### config.mk
export PLATFORM = asap7
export DESIGN_NAME = serial_add_seq
export DESIGN_NICKNAME = d
export VERILOG_FILES = /design/src/rtl/serial_add_seq.sv
export SDC_FILE = /design/constraint.sdc
export NUM_CORES = 1
export LEC_CHECK = 0
export ABC_AREA = 1
export CORE_MARGIN = 1
export CORE_UTILIZATION = 55
export CORNER = TC
export CTS_CLUSTER_DIAMETER = 10
export DETAILED_ROUTE_END_ITERATION = 8
export DONT_BUFFER_PORTS = 1
export PLACE_DENSITY = 0.76
export SLEW_MARGIN = 30
export SYNTH_ARGS = -nofsm -noshare
export SYNTH_HDL_FRONTEND = slang
export SYNTH_SLANG_ARGS = --single-unit
### constraint.sdc
# times in ps, capacitances in fF
create_clock -name CLK -period 205 [get_ports CLK]
set_clock_uncertainty 5 [all_clocks]
set_input_delay 20.5 -clock CLK [delete_from_list [all_inputs] [get_ports CLK]]
set_output_delay 20.5 -clock CLK [all_outputs]
set_load 2 [all_outputs]
### src/rtl/serial_add_seq.sv
// Bit-serial adder: one full-adder cell reused over WIDTH clocks, LSB first.
// Optional signed-overflow output OVF is built when SERIAL_ADD_OVF_EN is defined.
module serial_add_seq #(
    parameter int WIDTH = 4
) (
    input  logic             CLK,
    input  logic             RST,
    input  logic             START,
    input  logic [WIDTH-1:0] A,
    input  logic [WIDTH-1:0] B,
    input  logic             CIN,
    output logic             BUSY,
    output logic             DONE,
    output logic [WIDTH-1:0] SUM,
    output logic             COUT
`ifdef SERIAL_ADD_OVF_EN
    ,
    output logic             OVF
`endif
);

    localparam int CW = (WIDTH > 1) ? $clog2(WIDTH) : 1;
    localparam logic [CW-1:0] LAST = CW'(WIDTH - 1);

    typedef enum logic [1:0] {
        S_IDLE = 2'd0,
        S_RUN  = 2'd1,
        S_DONE = 2'd2
    } state_t;

    state_t           state_r;
    state_t           state_nx_s;
    logic [WIDTH-1:0] a_r;
    logic [WIDTH-1:0] b_r;
    logic [WIDTH-1:0] a_nx_s;
    logic [WIDTH-1:0] sum_r;
    logic [CW-1:0]    cnt_r;
    logic             c_r;
    logic             cout_r;
    logic             busy_r;
    logic             done_r;
    logic             load_s;
    logic             step_s;
    logic             finish_s;
    logic             s_bit_s;
    logic             c_nx_s;

    function automatic logic [1:0] full_add(input logic x, input logic y, input logic ci);
        full_add = {(x & y) | (y & ci) | (ci & x), x ^ y ^ ci};
    endfunction

    // The A register doubles as the result register: sum bits enter at the MSB as A drains.
    if (WIDTH == 1) begin : g_w1
        assign a_nx_s = s_bit_s;
    end else begin : g_wn
        assign a_nx_s = {s_bit_s, a_r[WIDTH-1:1]};
    end

    // Next-state and control decode
    always_comb begin
        state_nx_s        = state_r;
        load_s            = 1'b0;
        step_s            = 1'b0;
        finish_s          = 1'b0;
        {c_nx_s, s_bit_s} = full_add(a_r[0], b_r[0], c_r);
        case (state_r)
            S_IDLE, S_DONE: begin
                if (START) begin
                    state_nx_s = S_RUN;
                    load_s     = 1'b1;
                end else begin
                    state_nx_s = S_IDLE;
                end
            end
            S_RUN: begin
                step_s = 1'b1;
                if (cnt_r == LAST) begin
                    state_nx_s = S_DONE;
                    finish_s   = 1'b1;
                end else begin
                    state_nx_s = S_RUN;
                end
            end
            default: begin
                state_nx_s = S_IDLE;
            end
        endcase
    end

    // State, datapath and registered outputs
    always_ff @(posedge CLK) begin
        if (RST) begin
            state_r <= S_IDLE;
            a_r     <= {WIDTH{1'b0}};
            b_r     <= {WIDTH{1'b0}};
            c_r     <= 1'b0;
            cnt_r   <= {CW{1'b0}};
            sum_r   <= {WIDTH{1'b0}};
            cout_r  <= 1'b0;
            busy_r  <= 1'b0;
            done_r  <= 1'b0;
        end else begin
            state_r <= state_nx_s;
            busy_r  <= (state_nx_s == S_RUN);
            done_r  <= (state_nx_s == S_DONE);
            if (load_s) begin
                a_r   <= A;
                b_r   <= B;
                c_r   <= CIN;
                cnt_r <= {CW{1'b0}};
            end else if (step_s) begin
                a_r   <= a_nx_s;
                b_r   <= b_r >> 1'b1;
                c_r   <= c_nx_s;
                cnt_r <= cnt_r + CW'(1);
            end
            if (finish_s) begin
                sum_r  <= a_nx_s;
                cout_r <= c_nx_s;
            end
        end
    end

`ifdef SERIAL_ADD_OVF_EN
    logic ovf_r;

    // Carry into the MSB is still in c_r on the final edge; XOR with carry out gives signed overflow.
    always_ff @(posedge CLK) begin
        if (RST) begin
            ovf_r <= 1'b0;
        end else if (finish_s) begin
            ovf_r <= c_r ^ c_nx_s;
        end
    end

    assign OVF = ovf_r;
`endif

    assign BUSY = busy_r;
    assign DONE = done_r;
    assign SUM  = sum_r;
    assign COUT = cout_r;

endmodule

==> metrics.md, run 1 <==
| Metric | Value |
|---|---|
| Result of the run | complete, no violations |
| Stages on worst setup path | 3 |
| Summed instance area of the synthesized netlist | 14.9 µm² |
| Clk Latency, worst-skew pair | roughly 46 ps |
| Highest signal layer in the routed design | M5 |
| Power density over cell area | 12600 nW/µm² |
| Maximum fanout count along the critical path | 3 |
| Fraction of final layout cells sized beyond drive strength 1 | 29.5% |
| Netlist cell types | 22 |
| M2 Routed Length | about 89 µm |
| Avg Synthesized Cell Area | roughly 0.13 µm² |
| Setup repair after global routing missed its margin | no |
| Number of fill cells in the layout | ~140 |
| Gate Count Post-Synth | 113 |
| Area growth from synthesis to layout | 20.0% |
| Post-layout util | between 70% and 80% |
| Worst Setup End Kind | primary output |
| Number of global-route vias before repair | approximately 960 |
| Total Die Area | 51.8 µm² |
| Total buffers and inverters traversed by the critical path | 3 |
| Clock buffers created by TritonCTS | 3 |
| Finish-stage setup viols | 0 |
| CP delay by family, top | flip-flops |
| Number of cell instances on the worst register-to-register path | 6 |
| Drt first pass iters | 2 |
| Aggregate global routing overflow | 0 |
| Max_slew headroom | 71.8% |
| Count of standard-cell rows | 18 |
| M3 layer wire length in the routed design | about 120 µm |
| Antenna Diode Count | 0 |
| HPWL Detailed | about 180 µm |
| M4 wire len | ~19 µm |
| Final Power | between 0.2 and 0.25 mW |
| Post-DR vias/cell | roughly 5.6 |
| Worst VDD drop | 6950 µV |
| Routed wire length | approximately 240 µm |
| Non-filler cells, final | roughly 180 |
| Ordered cell list for the critical path | BUFx3 > INVx1 > BUFx3 |
| Remaining antenna violation count | 0 |
| Routed via count | a little under 1k |
| Cell chosen for the clock root | BUFx2 |
| Kind of critical path | flip-flop to primary output |
| Sequential share of the synthesized area | between 30% and 40% |
| Clock Tree Buf Depth | 2 |
| IO Pins | 19 |
| Drt wl/cell | approximately 1.3 µm |
| Chip Height | a little over 7 µm |
| Clock Sink Count | 18 |
| Period Utilization, post-route | between 90% and 100% |
| Clk slew on worst S/H paths | roughly 32 ps |
| WHS Path Cells | 5 |
| Dominant cell type by count on the critical path | BUFx3 |
| Clock tree from TritonCTS | done |
| Post-Synthesis Net Count | around 130 |
| Number of DRC violations after detailed routing | 0 |
| Yosys reg bits | 18 |
| First-pass GRT wire length | 394 µm |
| Initial DRC Count | 15 |
| Input/output buffers | 0 |
| Overall track demand over capacity in global routing | between 6 and 7% |
| Cell count after placement | 151 |
| Slowest stage cell on the critical path | DFFHQNx1 |
| Hold/Removal Path Class | input port to flip-flop |
| Commonest non-fill, non-tap cells in the layout | 23 x INVx1, 20 x BUFx2, 18 x DFFHQNx1 |
| Critical path data arrival time | 171 ps |
| Post-Layout Inst Area | 17.8 µm² |
| Worst Setup Start Kind | flip-flop |
| WP data required | 180 ps |
| Count of maximum capacitance violations | 0 |
| H-tree levels | 1 |
| Final net count | 153 |
| Initial core utilization | about three fifths |
| Post-route minimum period | ~200 ps |
| Actual transition at the worst max-transition pin | ~90 ps |
| Leading cell type in the layout, fill and taps excluded | INVx1 |
| X dimension of the die | around 7 µm |
| Placed Area | roughly 16 µm² |
| Core Footprint | 24.9 µm² |
| Number of slew-limit violations in the final report | 0 |
| Final total negative setup slack | 0 ps |
| Upper clock frequency limit | 5.10 GHz |
| Final hold viol count | 0 |
| Placer's final routability congestion estimate | between 0.4 and 0.5 |
| Slowest Stage Delay on Critical Path | roughly 63 ps |
| Largest net degree at the start of global routing | 16 |
| Leakage power | 13.9 nW |
| Count of warnings emitted by yosys | 1 |
## per-stage QoR
step	hold WS [ps]	setup WS, ps
2_1_floorplan	22.9	-5.64
3_3_place_gp	11.4	9.06
3_5_place_dp	11.5	9.60
4_1_cts	0.245	6.37
5_1_grt	0.0465	0.837
6_report	0.523	8.93
## final cells by class
cell class / instances / area (µm²) / share of cell area [%]
flip-flops and latches: 18 / 5.25 / 29.4
multi-input cells: 65 / 7.86 / 44.0
well taps: 36 / 1.05 / 5.88
clock buffers: 4 / 0.335 / 1.88
inverters: 24 / 1.12 / 6.29
repair buffers: 28 / 2.23 / 12.5
## power by group
part / total [mW] / internal (mW) / switching (mW)
combinational: 0.0546 / 0.0215 / 0.0331
sequential: 0.114 / 0.110 / 0.00331
clock: 0.0572 / 0.0240 / 0.0332
total: 0.226 / 0.156 / 0.0696
## tightest hold or removal path, cell delays in order
cell	delay [ps]
BUFx2	15
INVx1	8
NAND3x1	9
OAI21x1	8
AOI21x1	9
## path summary, 6_finish.rpt
kind,start,slack (ps),to
worst min register to register,cnt_r[1]$_SDFFE_PP0P_,49,cnt_r[1]$_SDFFE_PP0P_
worst min-delay path,A[2],0.5,a_r[2]$_SDFFE_PP0P_
worst max-delay path,state_r[0]$_SDFF_PP0_,9,BUSY
worst max register to register,state_r[0]$_SDFF_PP0_,10,b_r[3]$_SDFFE_PP0P_
## synth_stat cells
master	n	area share, %
NAND2x2	1	0.98
INVx1	23	6.8
BUFx6f	2	2.0
NOR3x1	4	4.3
AND2x4	1	0.98
NOR2x1	3	1.8
OAI21x1	7	5.5
DFFHQNx1	18	35
AOI211x1	2	2.4
NAND3x1	7	7.5
OR3x1	1	0.59
BUFx2	2	0.98
NOR2x2	4	3.9
FAx1	1	1.4
AOI21x1	12	9.4
AND2x2	2	1.2
AOI22x1	3	2.9
BUFx4f	1	0.78
INVx6	1	0.78
NAND2x1	15	8.8
AND3x1	2	1.2
BUFx3	1	0.59
## layer usage
metal  vias up  global-route usage, %
M7           -                      0
M6           0                      0
M5           0                   2.68
M4          12                   2.79
M3          41                   12.1
M2         524                   11.9
M1         401                      -
## sequential cells by signal, summed over array words and instances, names as in the netlist
| name | flops |
|---|---|
| cnt_r | 2 |
| state_r | 1 |
| DONE | 1 |
| a_r | 4 |
| c_r | 1 |
| COUT | 1 |
| SUM | 4 |
| b_r | 4 |
## cells by family after synthesis
family | Yosys count | share of synthesized area [%]
flops | 18 | 35.3
simple gates | 40 | 31.3
compound gates | 24 | 20.2
buf+inv | 30 | 11.9
fa+ha+maj | 1 | 1.37
## what timing repair did
action                                  CTS  global route
pin swaps                                 0             1
endpoints found under the setup margin    1             2
hold buffers                             16             1
setup buffers                             2             1
resized for setup                         0             1
hold endpoints to repair                 18             1
Power figures use the tool's default switching activity.
==> run 2, diff against run 1 <==
- CELL_PAD_IN_SITES_DETAIL_PLACEMENT: default -> 0
- CELL_PAD_IN_SITES_GLOBAL_PLACEMENT: default -> 1
- CORE_ASPECT_RATIO: default -> 0.5
- CORE_UTILIZATION: 55 -> 43
- PLACE_DENSITY: 0.76 -> 0.75
==> metrics.md, run 2 (synthesized netlist as in run 1, its figures left out) <==
| Metric | Value |
|---|---|
| Clock Tree Buf Depth | 2 (unchanged) |
| Worst path setup slack after routing | 8.47 ps (-0.454 ps) |
| Period Utilization, post-route | 95.9% (+0.22 points) |
| Kind of critical path | flip-flop to flip-flop |
| Worst Setup End Kind | flip-flop |
| Count of maximum capacitance violations | 0 (unchanged) |
| Total buffers and inverters traversed by the critical path | 1 (-2) |
| Clock tree from TritonCTS | done |
| Overall track demand over capacity in global routing | 5.41% (-0.63 points) |
| Non-filler cells, final | 171 (-2.3%) |
| Slowest stage cell on the critical path | DFFHQNx2 |
| Drt wl/cell | 1.38 µm (+2.8%) |
| Critical path data arrival time | 225 ps (+54 ps) |
| Core Footprint | 33.5 µm² (+34%) |
| Power density over cell area | 12700 nW/µm² (+0.86%) |
| Total Die Area | 63.5 µm² (+23%) |
| M2 Routed Length | 111 µm (+25%) |
| M4 wire len | 18 µm (-5.3%) |
| Finish-stage setup viols | 0 (unchanged) |
| CP delay by family, top | flip-flops |
| Ordered cell list for the critical path | BUFx3 > NAND2x1 > OAI21x1 > AOI211x1 |
| Clk slew on worst S/H paths | 33 ps (about the same) |
| Setup repair after global routing missed its margin | no |
| Worst VDD drop | 3020 µV (-57%) |
| Final hold viol count | 0 (unchanged) |
| Worst hold slack | 3.05 ps (+2.52 ps) |
| Antenna Diode Count | 0 (unchanged) |
| Number of slew-limit violations in the final report | 0 (unchanged) |
| WP data required | 233 ps (+54 ps) |
| Post-place setup slack | 7.58 ps (-2.01 ps) |
| Post-route minimum period | 197 ps (+0.454 ps) |
| Initial core utilization | 44.4% (-15 points) |
| Final Power | 0.227 mW (+0.70%) |
| IO Pins | 19 (unchanged) |
| Number of global-route vias before repair | 964 (+0.63%) |
| Cell chosen for the clock root | BUFx2 |
| M3 layer wire length in the routed design | 94 µm (-18%) |
| Number of DRC violations after detailed routing | 0 (unchanged) |
| Placer's final routability congestion estimate | 0.481 (-0.76%) |
| Area growth from synthesis to layout | 19.8% |
| Placed Area | 15.8 µm² (-1.3%) |
| Final net count | 155 (+1.3%) |
| Count of standard-cell rows | 15 (-3) |
| Actual transition at the worst max-transition pin | 91.3 ps (+1.06 ps) |
| Hold/Removal Path Class | input port to flip-flop |
| Largest net degree at the start of global routing | 16 (unchanged) |
| Commonest non-fill, non-tap cells in the layout | 25 x BUFx2, 23 x INVx1, 17 x DFFHQNx1 |
| Post-Layout Inst Area | 17.8 µm² (-0.16%) |
| Fraction of final layout cells sized beyond drive strength 1 | 31.2% (+1.7 points) |
| Worst Setup Start Kind | flip-flop |
| Maximum fanout count along the critical path | 9 (+6) |
| First-pass GRT wire length | 422 µm (+7.1%) |
| Post-DR vias/cell | 5.54 (-0.80%) |
| Max_slew headroom | 71.5% (-0.33 points) |
| Clock buffers created by TritonCTS | 3 (unchanged) |
| Clock Sink Count | 18 (unchanged) |
| Clk Latency, worst-skew pair | 47 ps (about the same) |
| H-tree levels | 1 (unchanged) |
| Aggregate global routing overflow | 0 (unchanged) |
| Leading cell type in the layout, fill and taps excluded | BUFx2 |
| X dimension of the die | 10.3 µm (+43%) |
| Routed wire length | 236 µm (+0.43%) |
| Initial DRC Count | 7 (-8) |
| Highest signal layer in the routed design | M5 |
| Upper clock frequency limit | 5.09 GHz (-0.23%) |
| HPWL Detailed | 180 µm (+1.2%) |
| Chip Height | 6.16 µm (-14%) |
| Result of the run | complete, no violations |
| Slowest Stage Delay on Critical Path | 79 ps (+17 ps) |
| Final total negative setup slack | 0 ps (unchanged) |
| Drt first pass iters | 3 (+1) |
| Leakage power | 14.0 nW (+0.92%) |
| Remaining antenna violation count | 0 (unchanged) |
| Post-layout util | 53.2% (-18 points) |
| Routed via count | 948 (-3.1%) |
| Input/output buffers | 0 (unchanged) |
| Cell count after placement | 144 (-4.6%) |
==> run 2: cell count changes in the layout (fill, tap and decap cells not counted), sizes merged <==
| cell | change |
|---|---|
| BUF | +2 |
==> run 2: per-layer routing <==
layer | vias to the layer above | track usage [%]
M1 | 405 | -
M2 | 490 | 12.4
M3 | 38 | 9.30
M4 | 15 | 2.33
M5 | 0 | 2.57
M6 | 0 | 0
M7 | - | 0
==> run 2: layout make-up <==
class | count | area (µm²)
Sequential cell | 18 | 5.26
Fill cell | 177 | 15.6
Multi-Input combinational cell | 65 | 7.86
Tap cell | 30 | 0.875
Inverter | 24 | 1.12
Clock buffer | 4 | 0.335
Timing Repair Buffer | 30 | 2.36
==> run 2: power by group <==
group          total, mW  internal [mW]  leakage [nW]  switching, mW
Sequential         0.114          0.111          4.06        0.00393
Clock             0.0588         0.0240         0.341         0.0348
Combinational     0.0538         0.0215          9.63         0.0324
==> run 2: final timing paths <==
| check | start | endpoint | slack [ps] | depth (start not counted) |
|---|---|---|---|---|
| worst min register to register | cnt_r[1]$_SDFFE_PP0P_ | cnt_r[1]$_SDFFE_PP0P_ | 49 | 1 |
| worst max register to register | state_r[0]$_SDFF_PP0_ | c_r$_SDFFE_PP0P_ | 8 | 4 |
| worst max-delay path | state_r[0]$_SDFF_PP0_ | c_r$_SDFFE_PP0P_ | 8 | 4 |
| worst min-delay path | B[3] | b_r[3]$_SDFFE_PP0P_ | 3 | 4 |
==> run 2: timing repair <==
item	in CTS	in global routing
hold endpoints to repair	18	2
gates resized for setup	0	1
setup buffers	0	1
setup endpoints to repair	0	3
hold buffers	20	2
==> run 2: tightest hold or removal path, cell delays in order <==
cell and delay (ps):
BUFx2 15, NAND2x1 10, BUFx2 18, AOI21x1 8
==> run 3, diff against run 2 <==
- ABC_AREA: 1 -> default
- CORE_ASPECT_RATIO: 0.5 -> default
- HOLD_SLACK_MARGIN: default -> 12.0
==> metrics.md, run 3 <==
| Metric | Value |
|---|---|
| Worst VDD drop | 5480 µV (+82%) |
| Leakage power | 13.5 nW (-4.1%) |
| Worst Setup End Kind | flip-flop |
| Top cell types by occurrence after synthesis | 18 x DFFHQNx1, 16 x INVx1, 8 x AO32x1, 8 x OA21x2, 7 x AOI211x1 |
| Post-Synthesis Net Count | 112 (-11%) |
| Remaining antenna violation count | 0 (unchanged) |
| Commonest non-fill, non-tap cells in the layout | 25 x BUFx2, 18 x DFFHQNx1, 15 x INVx1 |
| Count of maximum capacitance violations | 0 (unchanged) |
| Clk slew on worst S/H paths | 30 ps (-2 ps) |
| Post-DR vias/cell | 6.05 (+9.2%) |
| Power density over cell area | 12600 nW/µm² (-1.1%) |
| Initial DRC Count | 12 (+5) |
| Chip Height | 7.55 µm (+23%) |
| Final net count | 141 (-9.0%) |
| Clock Tree Buf Depth | 2 (unchanged) |
| Worst Setup Start Kind | flip-flop |
| M3 layer wire length in the routed design | 108 µm (+15%) |
| Critical path data arrival time | 231 ps (+7 ps) |
| Setup repair after global routing missed its margin | yes |
| Clock tree from TritonCTS | done |
| Number of fill cells in the layout | 167 (-5.6%) |
| Area fraction of the dominant cell type after synthesis | 39.6% (+4.3 points) |
| Initial core utilization | 44.6% (+0.11 points) |
| Hold/Removal Path Class | input port to flip-flop |
| Startpoint of the worst hold path | RST |
| Minimum setup slack among reg-to-reg paths | 2 ps (-6 ps) |
| Largest net degree at the start of global routing | 19 (+3) |
| X dimension of the die | 7.55 µm (-27%) |
| Result of the run | complete, no violations |
| Finish-stage setup viols | 0 (unchanged) |
| Post-synth top flop | DFFHQNx1 |
| M2 Routed Length | 106 µm (-4.5%) |
| Number of DRC violations after detailed routing | 0 (unchanged) |
| Count of standard-cell rows | 20 (+5) |
| Actual transition at the worst max-transition pin | 60.0 ps (-31.4 ps) |
| Maximum fanout count along the critical path | 2 (-7) |
| Clock buffers created by TritonCTS | 3 (unchanged) |
| Most repeated cell in the gate-level netlist after synthesis | DFFHQNx1 |
| Drt wl/cell | 1.48 µm (+6.9%) |
| Total Die Area | 57.0 µm² (-10%) |
| Upper clock frequency limit | 4.93 GHz (-3.0%) |
| Leading cell type in the layout, fill and taps excluded | BUFx2 |
| Placed Area | 14.0 µm² (-11%) |
| Critical R2R Launch | c_r$_SDFFE_PP0P_ |
| Placer's final routability congestion estimate | 0.480 (-0.10%) |
| Input/output buffers | 0 (unchanged) |
| Gate Count Post-Synth | 99 (-12%) |
| Drt first pass iters | 2 (-1) |
| First-pass GRT wire length | 420 µm (-0.47%) |
| Final hold viol count | 0 (unchanged) |
| Overall track demand over capacity in global routing | 5.55% (+0.14 points) |
| Post-route minimum period | 203 ps (+6.16 ps) |
| H-tree levels | 1 (unchanged) |
| Number of cell instances on the worst register-to-register path | 5 (+1) |
| Post-Layout Inst Area | 16.3 µm² (-8.5%) |
| Routed via count | 1005 (+6.0%) |
| Clk Latency, worst-skew pair | 44 ps (-3 ps) |
| WHS Path Cells | 3 (-1) |
| Cell chosen for the clock root | BUFx2 |
| Area growth from synthesis to layout | 23.0% |
| Core Footprint | 29.7 µm² (-11%) |
| Fraction of final layout cells sized beyond drive strength 1 | 45.2% (+14 points) |
| Routed wire length | 245 µm (+3.8%) |
| Async S/R FF share, synth | 0% (unchanged) |
| Reg-to-reg critical path endpoint | a_r[3]$_SDFFE_PP0P_ |
| Number of global-route vias before repair | 948 (-1.7%) |
| Avg Synthesized Cell Area | 0.134 µm² (+1.7%) |
| Sequential share of the synthesized area | 39.6% (+4.3 points) |
| Antenna Diode Count | 0 (unchanged) |
| IO Pins | 19 (unchanged) |
| Number of slew-limit violations in the final report | 0 (unchanged) |
| Kind of critical path | flip-flop to flip-flop |
| Terminating pin of the worst hold path | SUM[1]$_SDFFE_PP0P_ |
| Yosys reg bits | 18 (unchanged) |
| Period Utilization, post-route | 98.9% (+3.0 points) |
| HPWL Detailed | 165 µm (-8.4%) |
| Clock Sink Count | 18 (unchanged) |
| Count of warnings emitted by yosys | 1 (unchanged) |
| Area leader, netlist | DFFHQNx1 |
| Netlist cell types | 23 (+4.5%) |
| Summed instance area of the synthesized netlist | 13.3 µm² (-11%) |
| Aggregate global routing overflow | 0 (unchanged) |
| WP data required | 234 ps (about the same) |
| Worst hold slack | 12.2 ps (+9.13 ps) |
| Max_slew headroom | 81.3% (+9.8 points) |
| Synth area leaders | DFFHQNx1 40%, AOI211x1 9.2%, AO32x1 7.0% |
| M4 wire len | 22 µm (+22%) |
[run 3: cell types whose count changed in the layout (fill, tap and decap cells not counted), sizes merged, moves of 6 or more]
cell   delta
NAND2    -15
AOI21    -11
AO32      +8
NAND3     -7
OA211     +6
OA21      +8
OAI21     -6
[run 3: final cells by class]
class / count / area (µm²) / share of cell area [%]
multi-input cells: 55 / 6.27 / 38.5
repair buffers: 31 / 2.45 / 15.0
well taps: 40 / 1.17 / 7.16
flip-flops and latches: 18 / 5.25 / 32.2
clock buffers: 3 / 0.219 / 1.34
inverters: 19 / 0.948 / 5.81
[run 3: logic make-up (layout without fill, tap and decap cells)]
group / after synthesis / count (layout) / synth area share, %
DFF: 18 / 18 / 39.6
buffers and inverters: 26 / 53 / 13.1
and+or+nand+nor: 21 / 21 / 15.0
adders and majority gates: 1 / 1 / 1.54
AOI/OAI and AO/OA: 33 / 33 / 30.8
[run 3: what timing repair did]
item,4_1_cts,5_1_grt
hold buffers,22,0
gates cloned,0,0
endpoints found under the hold margin,18,0
endpoints found under the setup margin,1,2
resized for setup,1,2
pin swaps,0,3
setup buffers,0,5
[run 3: worst max-delay path by stage]
stage,from,slack [ps],cells after the start,end
after floorplan,c_r$_SDFFE_PP0P_,10,5,a_r[3]$_SDFFE_PP0P_
after global placement,c_r$_SDFFE_PP0P_,4,5,a_r[3]$_SDFFE_PP0P_
after detailed placement,c_r$_SDFFE_PP0P_,-0.8,5,a_r[3]$_SDFFE_PP0P_
after CTS,c_r$_SDFFE_PP0P_,0.03,5,a_r[3]$_SDFFE_PP0P_
after global routing,c_r$_SDFFE_PP0P_,-7,5,a_r[3]$_SDFFE_PP0P_
final,c_r$_SDFFE_PP0P_,2,5,a_r[3]$_SDFFE_PP0P_
[run 3: power by group]
group          switching [mW]  internal, mW  leakage [nW]  total [mW]
Clock                  0.0307        0.0153         0.205      0.0461
Combinational          0.0210        0.0246          9.25      0.0457
Sequential            0.00310         0.111          4.01       0.114
Total                  0.0549         0.151          13.5       0.205
[run 3: routing by layer]
| layer | GRT usage, % | vias to the layer above | share of wire (%) |
|---|---|---|---|
| M7 | 0 | - | 0 |
| M6 | 0 | 0 | 0 |
| M5 | 2.06 | 0 | 3.3 |
| M4 | 2.23 | 9 | 9.0 |
| M3 | 9.61 | 50 | 44 |
| M2 | 13.5 | 542 | 43 |
| M1 | - | 404 | - |
[run 3: worst max-delay path, cell delays in order (launching register included)]
cell      delay (ps)
DFFHQNx1          62
INVx2             14
FAx1              51
INVx1             14
AO32x1            25
OA21x2            21
[run 3: through the flow]
step	setup slack, ps	cells	TNS (ps)	power [mW]	util [%]
after floorplan	9.62	99	0	0.151	-
after global placement	3.74	136	0	0.151	47.1
after detailed placement	-0.772	136	-0.772	0.151	47.1
after CTS	0.0317	161	0	0.202	53.2
after global routing	-7.12	166	-7.12	0.212	54.8
final	2.31	166	0	0.205	54.8
